File: src/rtl/cam_pkg.sv
// Shared types and constants for the CAM request controller.
package cam_pkg;

    localparam int unsigned KEY_W = 8;
    localparam int unsigned DEPTH = 16;
    localparam int unsigned IDX_W = $clog2(DEPTH);
    localparam int unsigned CNT_W = IDX_W + 1;

    // Reserved key parked in free slots so a scrubbed entry never matches a real request.
    localparam logic [KEY_W-1:0] EMPTY_KEY = 8'hFF;

    typedef enum logic [1:0] {
        OpLookup = 2'b00,
        OpInsert = 2'b01,
        OpDelete = 2'b10,
        OpRsvd   = 2'b11
    } cam_op_e;

    typedef enum logic [1:0] {
        StsOk   = 2'b00,
        StsMiss = 2'b01,
        StsFull = 2'b10,
        StsErr  = 2'b11
    } cam_status_e;

    typedef enum logic [2:0] {
        StInit,
        StIdle,
        StSearch,
        StWait,
        StWrite,
        StResp
    } cam_state_e;

endpackage

File: src/rtl/cam_free_slot_enc.sv
// Finds the lowest-index free slot in the occupancy bitmap.
module cam_free_slot_enc
    import cam_pkg::*;
(
    input  logic [DEPTH-1:0] valid_map,
    output logic [IDX_W-1:0] free_idx,
    output logic             none_free
);

    // Scan from the top down so the lowest clear bit is the last one to win.
    always_comb begin
        free_idx  = '0;
        none_free = 1'b1;
        for (int i = DEPTH - 1; i >= 0; i--) begin
            if (!valid_map[i]) begin
                free_idx  = IDX_W'(i);
                none_free = 1'b0;
            end
        end
    end

endmodule

File: src/rtl/cam_ctrl.sv
// Initiator-side controller for a 16x8 CAM: scrub after reset, then serve
// lookup/insert/delete requests one at a time with slot occupancy tracking.
module cam_ctrl
    import cam_pkg::*;
(
    input  logic             clk,
    input  logic             rst_n,
    input  logic             req_valid,
    output logic             req_ready,
    input  logic [1:0]       req_op,
    input  logic [KEY_W-1:0] req_key,
    output logic             rsp_valid,
    input  logic             rsp_ready,
    output logic [1:0]       rsp_status,
    output logic [IDX_W-1:0] rsp_index,
    output logic             cam_wen,
    output logic             cam_ren,
    output logic [KEY_W-1:0] cam_din,
    output logic [IDX_W-1:0] cam_addr,
    input  logic [IDX_W-1:0] cam_dout,
    input  logic             cam_hit,
    output logic [CNT_W-1:0] count,
    output logic             full
);

    cam_state_e       state_q;
    cam_op_e          op_q;
    logic [KEY_W-1:0] key_q;
    logic [IDX_W-1:0] init_cnt_q;
    logic [DEPTH-1:0] valid_map_q;
    logic [IDX_W-1:0] free_idx;
    logic             none_free;

    cam_free_slot_enc u_free_slot_enc (
        .valid_map (valid_map_q),
        .free_idx  (free_idx),
        .none_free (none_free)
    );

    assign full = (count == CNT_W'(DEPTH));

    always_ff @(posedge clk) begin
        if (!rst_n) begin
            state_q     <= StInit;
            op_q        <= OpLookup;
            key_q       <= '0;
            init_cnt_q  <= '0;
            valid_map_q <= '0;
            count       <= '0;
            req_ready   <= 1'b0;
            rsp_valid   <= 1'b0;
            rsp_status  <= '0;
            rsp_index   <= '0;
            cam_wen     <= 1'b0;
            cam_ren     <= 1'b0;
            cam_din     <= '0;
            cam_addr    <= '0;
        end else begin
            unique case (state_q)
                StInit: begin
                    // cam_wen low marks the very first scrub cycle after reset.
                    if (cam_wen && cam_addr == IDX_W'(DEPTH - 1)) begin
                        cam_wen   <= 1'b0;
                        cam_addr  <= '0;
                        cam_din   <= '0;
                        req_ready <= 1'b1;
                        state_q   <= StIdle;
                    end else begin
                        cam_wen    <= 1'b1;
                        cam_addr   <= init_cnt_q;
                        cam_din    <= EMPTY_KEY;
                        init_cnt_q <= init_cnt_q + IDX_W'(1);
                    end
                end
                StIdle: begin
                    if (req_valid) begin
                        req_ready <= 1'b0;
                        op_q      <= cam_op_e'(req_op);
                        key_q     <= req_key;
                        if (req_op == OpRsvd || req_key == EMPTY_KEY) begin
                            rsp_valid  <= 1'b1;
                            rsp_status <= StsErr;
                            rsp_index  <= '0;
                            state_q    <= StResp;
                        end else begin
                            cam_ren <= 1'b1;
                            cam_din <= req_key;
                            state_q <= StSearch;
                        end
                    end
                end
                StSearch: begin
                    cam_ren <= 1'b0;
                    cam_din <= '0;
                    state_q <= StWait;
                end
                StWait: begin
                    rsp_status <= StsOk;
                    rsp_index  <= '0;
                    rsp_valid  <= 1'b1;
                    state_q    <= StResp;
                    unique case (op_q)
                        OpLookup: begin
                            if (cam_hit) rsp_index <= cam_dout;
                            else         rsp_status <= StsMiss;
                        end
                        OpInsert: begin
                            // Duplicate check comes before the full check.
                            if (cam_hit) begin
                                rsp_index <= cam_dout;
                            end else if (none_free) begin
                                rsp_status <= StsFull;
                            end else begin
                                rsp_valid              <= 1'b0;
                                state_q                <= StWrite;
                                cam_wen                <= 1'b1;
                                cam_addr               <= free_idx;
                                cam_din                <= key_q;
                                valid_map_q[free_idx]  <= 1'b1;
                                count                  <= count + CNT_W'(1);
                                rsp_index              <= free_idx;
                            end
                        end
                        OpDelete: begin
                            if (cam_hit) begin
                                rsp_valid             <= 1'b0;
                                state_q               <= StWrite;
                                cam_wen               <= 1'b1;
                                cam_addr              <= cam_dout;
                                cam_din               <= EMPTY_KEY;
                                valid_map_q[cam_dout] <= 1'b0;
                                if (valid_map_q[cam_dout]) count <= count - CNT_W'(1);
                                rsp_index             <= cam_dout;
                            end else begin
                                rsp_status <= StsMiss;
                            end
                        end
                        default: rsp_status <= StsErr;
                    endcase
                end
                StWrite: begin
                    cam_wen   <= 1'b0;
                    cam_addr  <= '0;
                    cam_din   <= '0;
                    rsp_valid <= 1'b1;
                    state_q   <= StResp;
                end
                StResp: begin
                    if (rsp_ready) begin
                        rsp_valid  <= 1'b0;
                        rsp_status <= '0;
                        rsp_index  <= '0;
                        req_ready  <= 1'b1;
                        state_q    <= StIdle;
                    end
                end
                default: state_q <= StInit;
            endcase
        end
    end

endmodule

File: config.mk
export PLATFORM = asap7
export DESIGN_NAME = cam_ctrl
export DESIGN_NICKNAME = d
export VERILOG_FILES = /design/src/rtl/cam_pkg.sv /design/src/rtl/cam_free_slot_enc.sv /design/src/rtl/cam_ctrl.sv
export SDC_FILE = /design/constraint.sdc
export NUM_CORES = 1
export LEC_CHECK = 0
export ABC_AREA = 1
export BUFFER_PORTS_ARGS = -buffer_cell BUFx2_ASAP7_75t_R
export CAP_MARGIN = 0
export CELL_PAD_IN_SITES_DETAIL_PLACEMENT = 1
export CELL_PAD_IN_SITES_GLOBAL_PLACEMENT = 2
export CORE_ASPECT_RATIO = 1.75
export CORE_MARGIN = 1.5
export CORE_UTILIZATION = 39
export CORNER = BC
export CTS_BUF_LIST = BUFx8_ASAP7_75t_R
export DETAILED_ROUTE_END_ITERATION = 10
export PLACE_DENSITY = 0.9
export SYNTH_ARGS = -nofsm -noshare
export SYNTH_HDL_FRONTEND = slang
export SYNTH_SLANG_ARGS = --single-unit
File: constraint.sdc
# times in ps, capacitances in fF
create_clock -name clk -period 300 [get_ports clk]
set_input_delay 60 -clock clk [delete_from_list [all_inputs] [get_ports clk]]
set_output_delay 60 -clock clk [all_outputs]
set_load 1 [all_outputs]
* Yosys cells after proc, flatten, opt, wreduce, memory -nomap -nowiden *
Cells that the tools add are included.

cells by class
  $add $sub $neg = 3
  magnitude comparators = 4
  eq/ne operators = 24
  muxes and demuxes = 107
  bitwise logic cells = 4
  reductions and logical operators = 26

operator list
  cell                count
  $mux 4              26
  $mux 16             3
  $mux 8              6
  $mux 1              38
  $pmux 16 s2         1
  $pmux 8 s4          1
  $pmux 4 s3          2
  $mux 5              4
  $ne 2x2->1 const B  9
  $pmux 3 s6          1
  $and 16x16->16      1
  $not 16->16         1
  $or 16x16->16       1
  $pmux 4 s2          2
  $pmux 8 s2          1
  $mux 3              4
  $reduce_and 4->1    3
  $lt 4x5->1 const B  2
  $mux 2              5
  $pmux 5 s2          1
  $reduce_and 5->1    2
  $ne 3x3->1 const B  3
  $reduce_bool 3->1   3
  $demux 1 s4         2
  other kinds (31)    46

storage, ports and cells
  register bits after elaboration = 60
  bits of input ports = 19
  output and inout port bits = 28
  logic and storage cells = 182

* Logic depth before layout (Yosys ltp) *
Gate-level depths: netlist of the first run.

  depth in word-level cells = 24
  gate-level depth with buffers = 12
  gate-level depth less buffers = 12

* Hierarchy *
From an unflattened synthesis of the first run, not the netlist that was laid out.

second synthesis, totals
  cells, all modules = 598
  area total of the unflattened synthesis = 65.450 µm²

by module, submodules not included
  module             times used  cells each  area each (µm²)
  cam_ctrl           1           559         62.140
  cam_free_slot_enc  1           39          3.310

* Worst setup path after synthesis of the first run *
Ideal clock, no wire load.

  kind = register -> register
  from = reg valid_map_q[9]
  to = reg count[3]
  arrival = 218.0 ps
  required time = 285.1 ps
  path slack = 67.2 ps
  stages on the path, launching flop included = 12
  buffers on the path = 0
  cell sequence = DFFHQNx1 NOR2x2 AND3x2 AND2x4 NAND2x2 AND2x4 OAI21x1 AO21x2 INVx3 AND3x1 NOR2x1 AND2x4

on the way
  longest elaborated chain between the ends = 12
  elaborated cells on any way between the ends = 15
  classes of those cells = eq/ne: 2; mux: 12; reduce/logical: 1

ends and longest elaborated chain
  element                            RTL line                 source
  from (decl)                        cam_ctrl.sv:30           logic [DEPTH-1:0] valid_map_q;
  from (signal assigned)             cam_ctrl.sv:48           valid_map_q <= '0;
  from (signal, indexed assignment)  cam_ctrl.sv:119          valid_map_q[free_idx] <= 1'b1;
  from (signal, indexed assignment)  cam_ctrl.sv:131          valid_map_q[cam_dout] <= 1'b0;
  $mux 1 (10 in a row)               cam_free_slot_enc.sv:15  if (!valid_map[i]) begin
  $ne 2x2->1 (no line)               -
  $reduce_and 6->1 (no line) *       -
  to (signal assigned)               cam_ctrl.sv:120          count <= count + CNT_W'(1);
  to (signal assigned)               cam_ctrl.sv:132          if (valid_map_q[cam_dout]) count <= count - CNT_W'(1);
  to (decl)                          cam_ctrl.sv:22           output logic [CNT_W-1:0] count,

Mark *: on every way between the ends. The rest lies on a longest branch, timed or not. The select of a mux whose other input is x is not followed.
A chain may end at the register's enable or synchronous reset.

* Worst setup path in the final report of the first run *
  from = reg valid_map_q[9]
  to = reg valid_map_q[5]

on the way
  longest elaborated chain between the ends = 18
  elaborated cells on any way between the ends = 31
  classes of those cells = order compare: 2; eq/ne: 1; mux: 25; bitwise: 1; reduce/logical: 2

ends and longest elaborated chain
  element                                                                RTL line                 source
  $mux 4 (10 in a row)                                                   cam_free_slot_enc.sv:15
  $lt 4x5->1 (implied by the code) / $ge 4x1->1 (equally long branches)  cam_ctrl.sv:119
  $logic_and 1x1->1 (implied by the code)                                cam_ctrl.sv:119
  $mux 1 (implied by the code)                                           cam_ctrl.sv:119
  $demux 1 s4                                                            cam_ctrl.sv:119
  $or 16x16->16 (no line)                                                -
  $mux 16                                                                cam_ctrl.sv:111          end else if (none_free) begin
  $mux 16                                                                cam_ctrl.sv:109          if (cam_hit) begin
  $pmux 16 s2                                                            cam_ctrl.sv:102          unique case (op_q)

Several ways; a longest one is shown, not always the timed one. The select of a mux whose other input is x is not followed.

==> results of run 1 <==
synthesized netlist by cell type, drive strengths merged:
cell type,instances,area share [%]
OA21,25,4.6
INV,90,7.3
AO32,4,0.84
AOI21,35,7.4
AND2,25,4.5
AOI211,2,0.63
OR2,1,0.16
OAI21,10,2.1
NAND3,5,1.7
BUF,16,2.3
MAJ,2,0.47
NOR3,1,0.29
AOI22,1,0.26
AO21,57,9.0
NAND2,38,6.3
XOR2,4,1.2
NOR2,39,6.7
OA22,1,0.26
OR4,2,0.37
AND3,28,4.7
DFFHQN,60,32
AND4,3,0.55
AO22,9,2.1
AND5,1,0.21
OA211,17,3.6
OAI22,1,0.26
XNOR2,1,0.29
AO221,1,0.29
power by group:
part	internal, mW	total [mW]	switching [mW]	leakage, nW
logic	0.0199	0.0473	0.0274	28.2
registers	0.305	0.307	0.00196	9.75
clock network	0.160	0.292	0.132	1.85
total	0.485	0.646	0.161	39.8
cell type report:
type	instances	area (sq um)	share of cell area [%]
inverters	90	4.05	6.39
well taps	114	3.32	5.24
clock inverters	6	0.467	0.735
repair buffers	51	3.85	6.06
multi-input cells	313	32.5	51.3
clock buffers	10	1.75	2.76
flip-flops and latches	60	17.5	27.6
worst reg2reg max path, stage by stage (launching register included):
cell	delay (ps)
DFFHQNx1	53
NOR2x2	13
AND3x2	26
AND2x4	18
NAND2x2	8
AND2x4	17
OAI21x1	25
INVx3	24
AND2x2	27
AO22x1	23
AOI21x1	9
cells by family (layout without fill, tap and decap cells):
family	after synthesis	in the layout
AOI/OAI and AO/OA	163	163
xor gates and xnor gates	5	5
adders and majority gates	2	2
buffers and inverters	106	157
DFF	60	60
and+or+nand+nor	143	143
registers in the layout, indices dropped and copies added (netlist names), 2 cells and up:
register / count
state_q: 3
cam_addr: 4
init_cnt_q: 4
cam_din: 8
op_q: 2
key_q: 8
rsp_index: 4
valid_map_q: 16
count: 5
rsp_status: 2
how the worst max path moves through the flow:
| stage | from | end | slack [ps] | cells past startpoint |
|---|---|---|---|---|
| floorplan | valid_map_q[9] | count[3] | 67 | 11 |
| CTS | valid_map_q[13] | count[3] | 53 | 11 |
| global placement | cam_dout[1] | count[3] | 41 | 11 |
| global route | valid_map_q[13] | count[3] | 42 | 11 |
| finish | valid_map_q[9] | valid_map_q[5] | 49 | 10 |
| detailed placement | cam_dout[1] | count[3] | 39 | 11 |
through the flow:
step,power [mW],hold slack (ps),cell area [sq um]
after floorplan,0.347,35.1,55.4
after global placement,0.363,35.8,61.3
after detailed placement,0.364,36.2,61.3
after CTS,0.650,36.1,63.5
after global routing,0.659,36.4,63.5
final,0.646,36.5,63.5
layer usage:
metal  global-route usage [%]  part of all wire, %  vias up
M2                       12.5                   33     2337
M7                          0                    0        -
M6                          0                    0        0
M5                       2.33                  3.4        0
M1                          -                    -     1679
M4                       1.68                  4.0       40
M3                       18.4                   60      135
==> metrics.md, run 1 <==
| Metric | Value |
|---|---|
| Slowest stage cell on the critical path | DFFHQNx1 |
| Slew @ Worst Pin | 75.6 ps |
| HPWL after DPL | 1080 um |
| Register area share after synthesis | 31.6% |
| WS Path Type | reg2reg |
| Overflow after GRT | 0 |
| Cell count after synthesis | 479 |
| Die X | 12.0 um |
| Crit path max fanout | 13 |
| Mapped cell area | 55.4 sq um |
| Setup-failing EPs final | 0 |
| Hold path depth | 1 |
| Final Skew | 2.69 ps |
| Total track usage | 7.34% |
| Fin cells | 644 |
| Crit-path cells | NOR2x2, AND3x2, AND2x4, NAND2x2, AND2x4, OAI21x1, INVx3, AND2x2, AO22x1, AOI21x1 |
| Critical Path Max Stage Delay | 53 ps |
| CP endpoint kind | register |
| Power Dens Cells | 10200 mW/mm^2 |
| Inst Count DP | 628 |
| CP delay by family, top | simple AND/OR/NAND/NOR gates |
| M4 WL | 54 um |
| Setup crit start kind | register |
| Via count | 4191 |
| Final Max Slew Viols | 0 |
| Slew Limit Headroom | 76.4% |
| Netlist cell types | 39 |
| Cell row count | 57 |
| Area Growth Syn to Fin | 14.6% |
| Most common cell after layout, fill and taps aside | INVx1 |
| Worst setup margin | 49.2 ps |
| Number of global-route vias before repair | 4247 |
| Die area | 225 sq um |
| R2r startpoint | valid_map_q[9] |
| M3 wire length | 803 um |
| Vias/cell | 6.51 |
| Pre-CTS setup slack | 38.7 ps |
| Hold Path Class | reg2reg |
| Worst-path clk slew | 12 ps |
| RSZ-0062 raised after global routing | no |
| Nets | 544 |
| Worst-case clock buffer depth | 2 |
| Port bufs | 46 |
| Cell mode on critical path | AND2x4 |
| Clock Sinks | 60 |
| Hold Path Sink | key_q[2] |
| R2R Setup Slk | 49 ps |
| H-tree Lvls | 3 |
| Die Height | 18.8 um |
| Critical hold path startpoint | key_q[2] |
| Post-synthesis simple-gate area fraction | 25.4% |
| Residual DRC | 0 |
| First-pass GRT wire length | 2130 um |
| Reg2reg end | valid_map_q[5] |
| Xor-xnor portion of the synthesized cell area | 1.45% |
| Fmax | 3990 MHz |
| Inserted Clock Buffers | 9 |
| Hold_buf cts | 0 |
| Worst-skew pair later-pin latency | 41 ps |
| Largest family of logic cells by synthesized area | compound AO/OA/AOI/OAI gates |
| Root Buffer | BUFx8 |
| Final hold vios | 0 |
| Setup_tns | 0 ps |
| Run status | completed |
| Commonest cells after routing, fill and taps aside | INVx1 (84), DFFHQNx1 (60), AO21x1 (56) |
| Routability cong. | 0.587 |
| Final WL | 1350 um |
| Drt first pass iters | 2 |
| Max Cap Viol | 0 |
| Post-synthesis adder-cell area fraction | 0.474% |
| CTS tree | done |
| DRT M2 WL | 444 um |
| Mapped Nets | 498 |
| Arr. time, crit path | 283 ps |
| Yosys warns | 1 |
| CTS resizes | 0 |
| # IOs | 47 |
| Largest net degree at the start of global routing | 38 |
| Remaining antenna violation count after routing | 0 |
| Layout fillers | 960 |
| Layout cell share with drive strength beyond 1 | 30.8% |
| Post-CTS Setup Inserts | 0 |
| WP buf/inv | 1 |
| Core footprint | 138 sq um |
| R2R depth | 10 |
| Worst EP required | 332 ps |
| Syn Area/Cell | 0.116 sq um |
| Final period util | 83.6% |
| Final core occ | 46.0% |
| Starting DRT DRC Count | 113 |
| Inserted Diodes | 0 |
| Pleak | 39.8 nW |
| Synth Register Bits | 60 |
| Post-synthesis compound-gate area fraction | 31.4% |
| Initial Util | 40.1% |
| Tmin final | 251 ps |
| Drt wl/cell | 2.09 um |
| VDD IR max | 2.73 mV |
Power figures use the tool's default switching activity.
==> inputs of run 2 (changes only) <==
Clock period 300 ps to 260 ps, I/O delays scaled along.
==> metrics.md, run 2 (synthesis gave the netlist of run 1 again) <==
| Metric | Value |
|---|---|
| Crit-path cells | INVx1, AND3x1, AND2x4, NAND2x2, AND2x4, OAI21x1, INVx3, AND2x2, AO21x1, AOI21x1 |
| Starting DRT DRC Count | 126 |
| Vias/cell | 6.37 |
| Slew @ Worst Pin | 65.5 ps |
| Final WL | 1340 um |
| VDD IR max | 4.23 mV |
| Nets | 559 |
| Clock Sinks | 60 |
| Hold Path Class | in2reg |
| Inst Count DP | 643 |
| Port bufs | 46 |
| Via count | 4198 |
| CP endpoint kind | register |
| CTS tree | done |
| P_sw | 0.185 mW |
| Worst-skew pair later-pin latency | 41 ps |
| Hold path depth | 2 |
| Drt first pass iters | 4 |
| Final hold vios | 0 |
| CTS resizes | 0 |
| Initial Util | 40.1% |
| Final core occ | 47.0% |
| R2R depth | 10 |
| Pleak | 41.9 nW |
| Commonest cells after routing, fill and taps aside | INVx1 (84), DFFHQNx1 (60), AO21x1 (56) |
| R2R Setup Slk | 11 ps |
| Tmin final | 249 ps |
| M3 wire length | 794 um |
| Setup_tns | 0 ps |
| Layout cell share with drive strength beyond 1 | 32.7% |
| Cell row count | 57 |
| PnR Total Power | 0.746 mW |
| Final Max Slew Viols | 0 |
| Critical Path Max Stage Delay | 45 ps |
| Most common cell after layout, fill and taps aside | INVx1 |
| Fin cells | 659 |
| Worst path depth | 10 |
| Crit path max fanout | 13 |
| Core footprint | 138 sq um |
| Slowest stage cell on the critical path | DFFHQNx1 |
| # IOs | 47 |
| Die Height | 18.8 um |
| Total track usage | 7.33% |
| RSZ-0062 raised after global routing | no |
| Worst setup margin | 10.9 ps |
| HPWL after DPL | 1100 um |
| Top reg by flops | valid_map_q |
| First-pass GRT wire length | 2120 um |
| Final Skew | 2.71 ps |
| Fmax | 4010 MHz |
| Clock share of power | 45.1% |
| Remaining antenna violation count after routing | 0 |
| Number of global-route vias before repair | 4347 |
| Net switching fraction of the power | 24.8% |
| Die area | 225 sq um |
| Area Growth Syn to Fin | 17.0% |
| M4 WL | 61 um |
| DRT M2 WL | 433 um |
| Post-CTS Setup Inserts | 0 |
| Largest net degree at the start of global routing | 25 |
| Number of flip-flops under the largest register name | 16 |
| Inserted Diodes | 0 |
| Arr. time, crit path | 277 ps |
| Hold_buf cts | 0 |
| Int Pwr | 0.561 mW |
| Reg power frac | 47.5% |
| Setup crit start kind | register |
| Pre-CTS setup slack | 12.8 ps |
| Slew Limit Headroom | 79.5% |
| Worst-case clock buffer depth | 2 |
| Biggest regs | valid_map_q: 16 flops, cam_din: 8 flops, key_q: 8 flops |
| Root Buffer | BUFx8 |
| Worst-path clk slew | 12 ps |
| Die X | 12.0 um |
| Cell mode on critical path | AND2x4 |
| Max Cap Viol | 0 |
| Setup-failing EPs final | 0 |
| Run status | completed |
| Top sig layer | M5 |
| Overflow after GRT | 0 |
| Power Dens Cells | 11500 mW/mm^2 |
| Drt wl/cell | 2.04 um |
| H-tree Lvls | 3 |
| WP buf/inv | 2 |
| WS Path Type | reg2reg |
| Comb pwr share | 7.4% |
| Routability cong. | 0.595 |
| CP delay by family, top | simple AND/OR/NAND/NOR gates |
| Worst EP required | 288 ps |
| Inserted Clock Buffers | 9 |
| Final period util | 95.8% |
| Residual DRC | 0 |
## run 2: path summary, 6_finish.rpt
kind | startpoint | to
max | valid_map_q[1] | valid_map_q[9]
min | req_op[1] | op_q[1]
min reg2reg | key_q[1] | key_q[1]
max reg2reg | valid_map_q[1] | valid_map_q[9]
## run 2: power groups by stage
stage               logic, mW  clock network, mW  registers [mW]
floorplan              0.0362                  0           0.364
global placement       0.0554                  0           0.365
detailed placement     0.0556                  0           0.365
CTS                    0.0558              0.340           0.354
global route           0.0582              0.352           0.354
finish                 0.0554              0.336           0.354
## run 2: routing by layer
metal  global-route usage (%)  vias to the layer above
M7                          0                        -
M6                          0                        0
M5                       2.24                        0
M4                       1.56                       45
M3                       18.7                      148
M2                       12.4                     2297
M1                          -                     1708
## run 2: cell type report
| class | count | area [sq um] |
|---|---|---|
| flip-flops and latches | 60 | 17.5 |
| repair buffers | 66 | 5.16 |
| multi-input cells | 313 | 32.5 |
| clock buffers | 10 | 1.75 |
| fillers | 999 | 73.2 |
| well taps | 114 | 3.32 |
| clock inverters | 6 | 0.467 |
| inverters | 90 | 4.05 |
## run 2: metrics by stage
stage | hold WS (ps) | instance area, sq um
3_3_place_gp | 35.7 | 62.6
5_1_grt | 27.6 | 64.8
4_1_cts | 27.6 | 64.8
2_1_floorplan | 35.1 | 55.4
3_5_place_dp | 36.3 | 62.6
6_report | 28.9 | 64.8
